**src/rtl/transmission_estimator.sv**
```systemverilog
// Dehaze transmission-map stage: t = max(1 - omega*min_c(min3x3(I_c)/A_c), t0) in Q0.16,
// with double-buffered A / 1/A banks swapped at frame boundaries.
module transmission_estimator #(
   parameter int unsigned OMEGA_Q8 = 243,
   parameter int unsigned T0_Q16   = 6554
) (
   input  logic        clk,
   input  logic        rst,
   input  logic        in_valid,
   input  logic [23:0] in_pixel_1,
   input  logic [23:0] in_pixel_2,
   input  logic [23:0] in_pixel_3,
   input  logic [23:0] in_pixel_4,
   input  logic [23:0] in_pixel_5,
   input  logic [23:0] in_pixel_6,
   input  logic [23:0] in_pixel_7,
   input  logic [23:0] in_pixel_8,
   input  logic [23:0] in_pixel_9,
   input  logic        a_valid,
   input  logic [7:0]  a_r,
   input  logic [7:0]  a_g,
   input  logic [7:0]  a_b,
   input  logic [15:0] inv_a_r,
   input  logic [15:0] inv_a_g,
   input  logic [15:0] inv_a_b,
   input  logic        frame_start,
   output logic        out_valid,
   output logic [15:0] t_out,
   output logic [23:0] centre_out,
   output logic [7:0]  act_a_r,
   output logic [7:0]  act_a_g,
   output logic [7:0]  act_a_b,
   output logic        a_pending
);

   // Channel index 0 = R, 1 = G, 2 = B throughout.
   logic [23:0] pix [9];
   logic [7:0]  a_in [3];
   logic [15:0] inv_in [3];

   logic [7:0]  act_a_q [3], act_a_d [3], sh_a_q [3], sh_a_d [3];
   logic [15:0] act_inv_q [3], act_inv_d [3], sh_inv_q [3], sh_inv_d [3];
   logic        pending_q, pending_d;

   logic [7:0]  s1_min_q [3], s1_min_d [3];
   logic [15:0] s1_inv_q [3], s1_inv_d [3];
   logic [23:0] s1_centre_q, s1_centre_d, s2_centre_q, s3_centre_q, centre_q;
   logic [23:0] prod [3];
   logic [15:0] s2_r_q [3], s2_r_d [3];
   logic [15:0] s3_d_q, s3_d_d;
   logic [15:0] t_raw, t_q, t_d;
   logic [3:0]  valid_q, valid_d;

   assign pix[0] = in_pixel_1;
   assign pix[1] = in_pixel_2;
   assign pix[2] = in_pixel_3;
   assign pix[3] = in_pixel_4;
   assign pix[4] = in_pixel_5;
   assign pix[5] = in_pixel_6;
   assign pix[6] = in_pixel_7;
   assign pix[7] = in_pixel_8;
   assign pix[8] = in_pixel_9;

   assign a_in[0]   = a_r;
   assign a_in[1]   = a_g;
   assign a_in[2]   = a_b;
   assign inv_in[0] = inv_a_r;
   assign inv_in[1] = inv_a_g;
   assign inv_in[2] = inv_a_b;

   always_comb begin
      // Swap reads the pre-edge shadow, so a coincident a_valid lands in the shadow only.
      for (int c = 0; c < 3; c++) begin
         act_a_d[c]   = (frame_start && pending_q) ? sh_a_q[c] : act_a_q[c];
         act_inv_d[c] = (frame_start && pending_q) ? sh_inv_q[c] : act_inv_q[c];
         sh_a_d[c]    = a_valid ? a_in[c] : sh_a_q[c];
         sh_inv_d[c]  = a_valid ? inv_in[c] : sh_inv_q[c];
      end
      pending_d = a_valid ? 1'b1 : (frame_start ? 1'b0 : pending_q);

      for (int c = 0; c < 3; c++) begin
         s1_min_d[c] = 8'hFF;
         s1_inv_d[c] = act_inv_q[c];
         for (int i = 0; i < 9; i++) begin
            if (pix[i][8*(2-c) +: 8] < s1_min_d[c]) s1_min_d[c] = pix[i][8*(2-c) +: 8];
         end
      end
      s1_centre_d = pix[4];

      for (int c = 0; c < 3; c++) begin
         prod[c]   = 24'(s1_min_q[c]) * 24'(s1_inv_q[c]);
         s2_r_d[c] = (prod[c][23:16] != 8'd0) ? 16'hFFFF : prod[c][15:0];
      end

      s3_d_d = s2_r_q[0];
      if (s2_r_q[1] < s3_d_d) s3_d_d = s2_r_q[1];
      if (s2_r_q[2] < s3_d_d) s3_d_d = s2_r_q[2];

      t_raw   = 16'hFFFF - 16'((24'(s3_d_q) * 24'(OMEGA_Q8)) >> 8);
      t_d     = (t_raw < 16'(T0_Q16)) ? 16'(T0_Q16) : t_raw;
      valid_d = {valid_q[2:0], in_valid};
   end

   always_ff @(posedge clk) begin
      if (rst) begin
         for (int c = 0; c < 3; c++) begin
            act_a_q[c]   <= 8'd255;
            sh_a_q[c]    <= 8'd255;
            act_inv_q[c] <= 16'd257;
            sh_inv_q[c]  <= 16'd257;
            s1_min_q[c]  <= '0;
            s1_inv_q[c]  <= '0;
            s2_r_q[c]    <= '0;
         end
         pending_q   <= 1'b0;
         s1_centre_q <= '0;
         s2_centre_q <= '0;
         s3_centre_q <= '0;
         centre_q    <= '0;
         s3_d_q      <= '0;
         t_q         <= '0;
         valid_q     <= '0;
      end else begin
         for (int c = 0; c < 3; c++) begin
            act_a_q[c]   <= act_a_d[c];
            sh_a_q[c]    <= sh_a_d[c];
            act_inv_q[c] <= act_inv_d[c];
            sh_inv_q[c]  <= sh_inv_d[c];
            s1_min_q[c]  <= s1_min_d[c];
            s1_inv_q[c]  <= s1_inv_d[c];
            s2_r_q[c]    <= s2_r_d[c];
         end
         pending_q   <= pending_d;
         s1_centre_q <= s1_centre_d;
         s2_centre_q <= s1_centre_q;
         s3_centre_q <= s2_centre_q;
         centre_q    <= s3_centre_q;
         s3_d_q      <= s3_d_d;
         t_q         <= t_d;
         valid_q     <= valid_d;
      end
   end

   assign out_valid  = valid_q[3];
   assign t_out      = t_q;
   assign centre_out = centre_q;
   assign act_a_r    = act_a_q[0];
   assign act_a_g    = act_a_q[1];
   assign act_a_b    = act_a_q[2];
   assign a_pending  = pending_q;

endmodule
```
**config.mk**
```make
export PLATFORM = ihp-sg13g2
export DESIGN_NAME = transmission_estimator
export DESIGN_NICKNAME = d
export VERILOG_FILES = /design/src/rtl/transmission_estimator.sv
export SDC_FILE = /design/constraint.sdc
export NUM_CORES = 2
export LEC_CHECK = 0
export BUFFER_PORTS_ARGS = -buffer_cell sg13g2_buf_2
export CAP_MARGIN = 15
export CORE_MARGIN = 30
export CORE_UTILIZATION = 55
export DETAILED_ROUTE_END_ITERATION = 8
export GPL_ROUTABILITY_DRIVEN = 0
export PLACE_DENSITY = 0.82
export SLEW_MARGIN = 20
export SYNTH_ARGS = -nofsm -noshare
export SYNTH_HDL_FRONTEND = slang
export SYNTH_SLANG_ARGS = --single-unit
export TNS_END_PERCENT = 20
```
**constraint.sdc**
```tcl
create_clock -name clk -period 13.3 [get_ports clk]
set_clock_uncertainty 0.05 [all_clocks]
set_input_delay 0.665 -clock clk [delete_from_list [all_inputs] [get_ports clk]]
set_output_delay 0.665 -clock clk [all_outputs]
set_load 0.05 [all_outputs]
```
Word level (Yosys, flattened, before mapping)

Memories as Yosys holds them, arrays and structs flattened.
Cells that the tools add are included.

Bits in writable memories: 264
Memories kept: 7
Word-level logic and storage cells: 149
Output and inout port bits: 66
Bits of input ports: 293
Register bits: 133

Multiply operators: 4
$lt $le $gt $ge: 30
$add $sub $neg: 1
Muxes and demuxes: 71
Bitwise operators: 21
Reductions and logical operators: 6

Memories:

| name            | depth | bits a word | read ports | clocked after memory_dff | wr ports | RTL line | RTL |
|---|---|---|---|---|---|---|---|
| act_inv_q       | 3     | 16          | 3          | 0                        | 3        | 42       | `logic [15:0] act_inv_q [3], act_inv_d [3], sh_inv_q [3], sh_inv_d [3];` |
| s1_inv_q        | 3     | 16          | 3          | 0                        | 3        | 46       | `logic [15:0] s1_inv_q [3], s1_inv_d [3];` |
| s2_r_q          | 3     | 16          | 3          | 0                        | 3        | 49       | `logic [15:0] s2_r_q [3], s2_r_d [3];` |
| sh_inv_q        | 3     | 16          | 3          | 0                        | 3        | 42       |  |
| act_a_q         | 3     | 8           | 3          | 0                        | 3        | 41       | `logic [7:0] act_a_q [3], act_a_d [3], sh_a_q [3], sh_a_d [3];` |
| s1_min_q        | 3     | 8           | 3          | 0                        | 3        | 45       | `logic [7:0] s1_min_q [3], s1_min_d [3];` |
| 1 more memories | -     | -           | -          | -                        | -        | -        |  |

Operators with widths:

| kind                                                 | count |
|---|---|
| 2-to-1 mux 16 bit                                    | 23 |
| 2-to-1 mux 8 bit                                     | 42 |
| < comparator 8 bit                                   | 24 |
| multiplier 8 x 16 -> 24 bit                          | 3 |
| < comparator 16 bit                                  | 2 |
| < comparator 8 bit, second input constant            | 3 |
| multiplier 16 x 8 -> 24 bit, second input constant   | 1 |
| nonzero test 8 bit                                   | 3 |
| OR 1 bit                                             | 21 |
| < comparator 16 x 13 -> 1 bit, second input constant | 1 |
| subtractor 16 bit, first input constant              | 1 |
| 2-to-1 mux 13 bit                                    | 1 |
| 2-to-1 mux 1 bit                                     | 5 |
| nonzero test 2 bit                                   | 1 |
| OR reduction 2 bit                                   | 1 |
| logical AND 1 bit                                    | 1 |

Logic depth before layout (Yosys ltp)

Depth after elaboration: 19
Gate-level depth with buffers: 56
Mapped depth without buffers: 35

Worst setup path after synthesis

Ideal clock, no wire load.

Path kind: input to register
Start point: input port in_pixel_1[0]
End point: memory s1_min_q[2][0] (netlist: s1_min_q[0][16])
Setup time: 0.118 ns
Data arrival time: 6.639 ns
Required time: 13.132 ns
Cell stages on the path: 54
Slack: 6.493 ns
Cell sequence: buf_16 > and2_2 > a221oi_1 > a221oi_1 > buf_2 > o21ai_1 > buf_8 > mux2_2 > a221oi_1 > buf_4 > nor2_2 > buf_8 > mux2_1 > buf_2 > a221oi_1 > o21ai_1 > buf_4 > a221oi_1 > [18 not listed] > nor4_2 > and2_1 > a221oi_1 > o21ai_1 > and4_2 > buf_4 > and2_2 > buf_8 > buf_16 > mux2_1 > a221oi_1 > a221oi_1 > a21o_2 > buf_8 > nand3_1 > nand3_1 > buf_8 > mux2_1

RTL lines:

| element     | RTL line | RTL |
|---|---|---|
| from (decl) | 10       | `input logic [23:0] in_pixel_1,` |
| to (decl)   | 45       |  |

==> impl_metrics.ini <==
[outcome]
status = finished clean

[yosys]
ys_top_cells_by_count = nand2_1, o21ai_1, nor2_1
yosys.cell_types.count = 49
synthMostInstantiatedCell = nand2_1
synth_cells = 6068
postSynthAreaPerCell_sq_um = 12.3
synth_area_leaders = dfrbpq_1, nand2_1, xnor2_1
synth_flop_cell = dfrbpq_1
netlist.area_leader.share_pct = 26.1
syn_area_sq_um = 74400
synth_seq_area_share_pct = 26.1
ys_warn_count = 8
synth_seq_cells = 397
synth_top_area_cell = dfrbpq_1

[power_and_ir_drop]
p_leak_nw = 3830
cellPowerDensity_nw_per_um2 = 59.7
finalPower_mw = 4.73
vdd_drop_max_v = 0.00244

[critical_path]
r2r_slack_ns = 7.84
cpMaxStageDelayCell = a221oi_1
crit_path_frequent_cell = a221oi_1
path_max_fanout = 8
crit_path_end_kind = flip-flop
cpPeakStageDelay_ns = 0.47
arrival_ns = 8.25
start_kind = input pin
cp_data_required_time_ns = 13.42
worstSetupPathType = input pin to flip-flop

[clock_network]
clockBufferDepth = 3
cts-resized-gates = 0
cts_setup_buffers = 0
cts.sinks = 397
clkTransAtPathRegs_ns = 0.02
cts-buffers-inserted = 59
cts_tree = built
htree_levels = 3
clock-root-buffer = buf_16
hold_buffers = 0
clkLatencyLatePin_ns = 0.30

[detailed_routing]
routed_wl_mm = 152
drt_iter0_markers = 2818
metal3_length_mm = 60.0
drt-metal2-wl_mm = 82.1
num_vias = 40401
wl_metal4_mm = 9.73
drtAntennaViolNets = 0
wl_per_cell_microns = 23.1
dr.pass1.iters = 5
via_per_inst = 6.15
drc = 0

[finish]
antennaDiodeCount = 0
drive_gt1_share_pct = 8.25
finalNonFillerCells = 6571
multi_input_area_sq_um = 46900
final_nets = 6859
final.fill_count = 7561
seqCellArea_sq_um = 19400
syn_to_final_growth_pct = 6.56

[global_route]
track_usage_pct = 10.4
grt_pass1_wl_mm = 240
grt_max_degree = 9
antenna_found_initial = 1
overflow = 0
grt_pass1_vias = 38372

[die]
fp.dieW_microns = 428
floorplan.initialDensity_pct = 55.3
dieArea_sq_um = 183000
placementRows = 97
well_tap_count = 0
core_area_sq_um = 135000
die_y_microns = 428
io_pins = 359

[sta]
rsz0062_at_grt = no
slew_headroom_pct = 77.6
worst_pin_slew_ns = 0.563
drv_fanout = 0
maxSlewViolCount = 0
fin_ws_ns = 5.17
fin_tns_setup_ns = 0
hold_violations = 0
finalCritPeriodShare_pct = 61.1
min_period_ns = 8.13
finalSetupViolCount = 0
clock.fmax_mhz = 123

[place]
place_inst = 6505
port-buffer-count = 358
place_ws_ns = 5.07
hpwl_mm = 125

[job]
maxCapViolCount = 0

[hold_path]
hold_class = flip-flop to flip-flop
-- critical path: cells and delay by family --
kind            cells  cell delay (ns)
compound gates     17             3.36
simple gates       12             1.97
mux                 6             1.21
buf+inv             6             1.03
-- worst paths after layout --
kind                                           startpoint                          to  depth (start not counted)
worst max-delay path                        in_pixel_1[0]  s1_min_q[0][18]$_SDFF_PP0_                         41
worst min-delay path            s2_centre_q[5]$_SDFF_PP0_   s3_centre_q[5]$_SDFF_PP0_                          1
worst max register to register  s1_min_q[0][3]$_SDFF_PP0_     s2_r_q[0][0]$_SDFF_PP0_                         37
worst min register to register  s2_centre_q[5]$_SDFF_PP0_   s3_centre_q[5]$_SDFF_PP0_                          1
-- kinds of logic after synthesis --
kind of cell,after synthesis,share of synthesized area [%]
AO/OA/AOI/OAI,1339,18.0
XOR/XNOR,582,11.4
buffers and inverters,909,10.8
flip-flops,397,26.1
multiplexers,120,3.00
other,1,0.00975
AND/OR/NAND/NOR,2720,30.7
-- registers in the layout, indices dropped and copies added (netlist names) --
signal and cells:
a_pending 1, act_a_q 24, act_inv_q 48, centre_out 24
s1_centre_q 24, s1_inv_q 48, s1_min_q 24, s2_centre_q 24
s2_r_q 48, s3_centre_q 24, s3_d_q 16, sh_a_q 24
sh_inv_q 48, t_out 16, valid_q 4
-- final cells by class --
type / instances / area share, %
Clock buffer: 66 / 3.75
Tie cell: 397 / 3.63
Timing Repair Buffer: 668 / 6.93
Sequential cell: 397 / 24.5
Multi-Input combinational cell: 4761 / 59.2
Inverter: 282 / 1.99
-- cell usage in the layout, fill, tap and decap left out, drive strengths merged, types with 23 or more instances in the layout --
cell type	n
nand2b	211
xnor2	448
nor3	121
a21o	88
a22oi	130
and3	33
nand4	38
xor2	134
nand2	989
or2	115
nor2b	240
inv	282
nor4	48
mux2	120
buf	734
a21oi	456
nand3	194
a221oi	110
o21ai	555
or3	25
and2	171
nand3b	23
tiehi	397
nor2	482
dfrbpq	397
-- per-layer routing --
metal	GRT usage [%]	vias up	share of wire [%]
Metal1	-	20846	-
Metal2	27.3	17932	54
Metal3	15.0	1593	39
Metal4	0.519	30	6.4
Metal5	0.0148	-	0.14
-- metrics by stage --
stage                     cell area, sq um  hold slack (ns)  util (%)
after floorplan                      77300            0.196         -
after global placement               76300            0.197      56.7
after detailed placement             76300            0.200      56.7
after CTS                            79300            0.199      58.9
after global routing                 79300            0.199      58.9
final                                79300            0.204      58.9
-- report_power, final --
group          total (mW)  switching [mW]  internal (mW)
Clock                1.08           0.360          0.715
Sequential           1.82          0.0635           1.75
Combinational        1.83            1.09          0.742
Total                4.73            1.52           3.21
No activity file was read; power rests on OpenSTA's default activity.
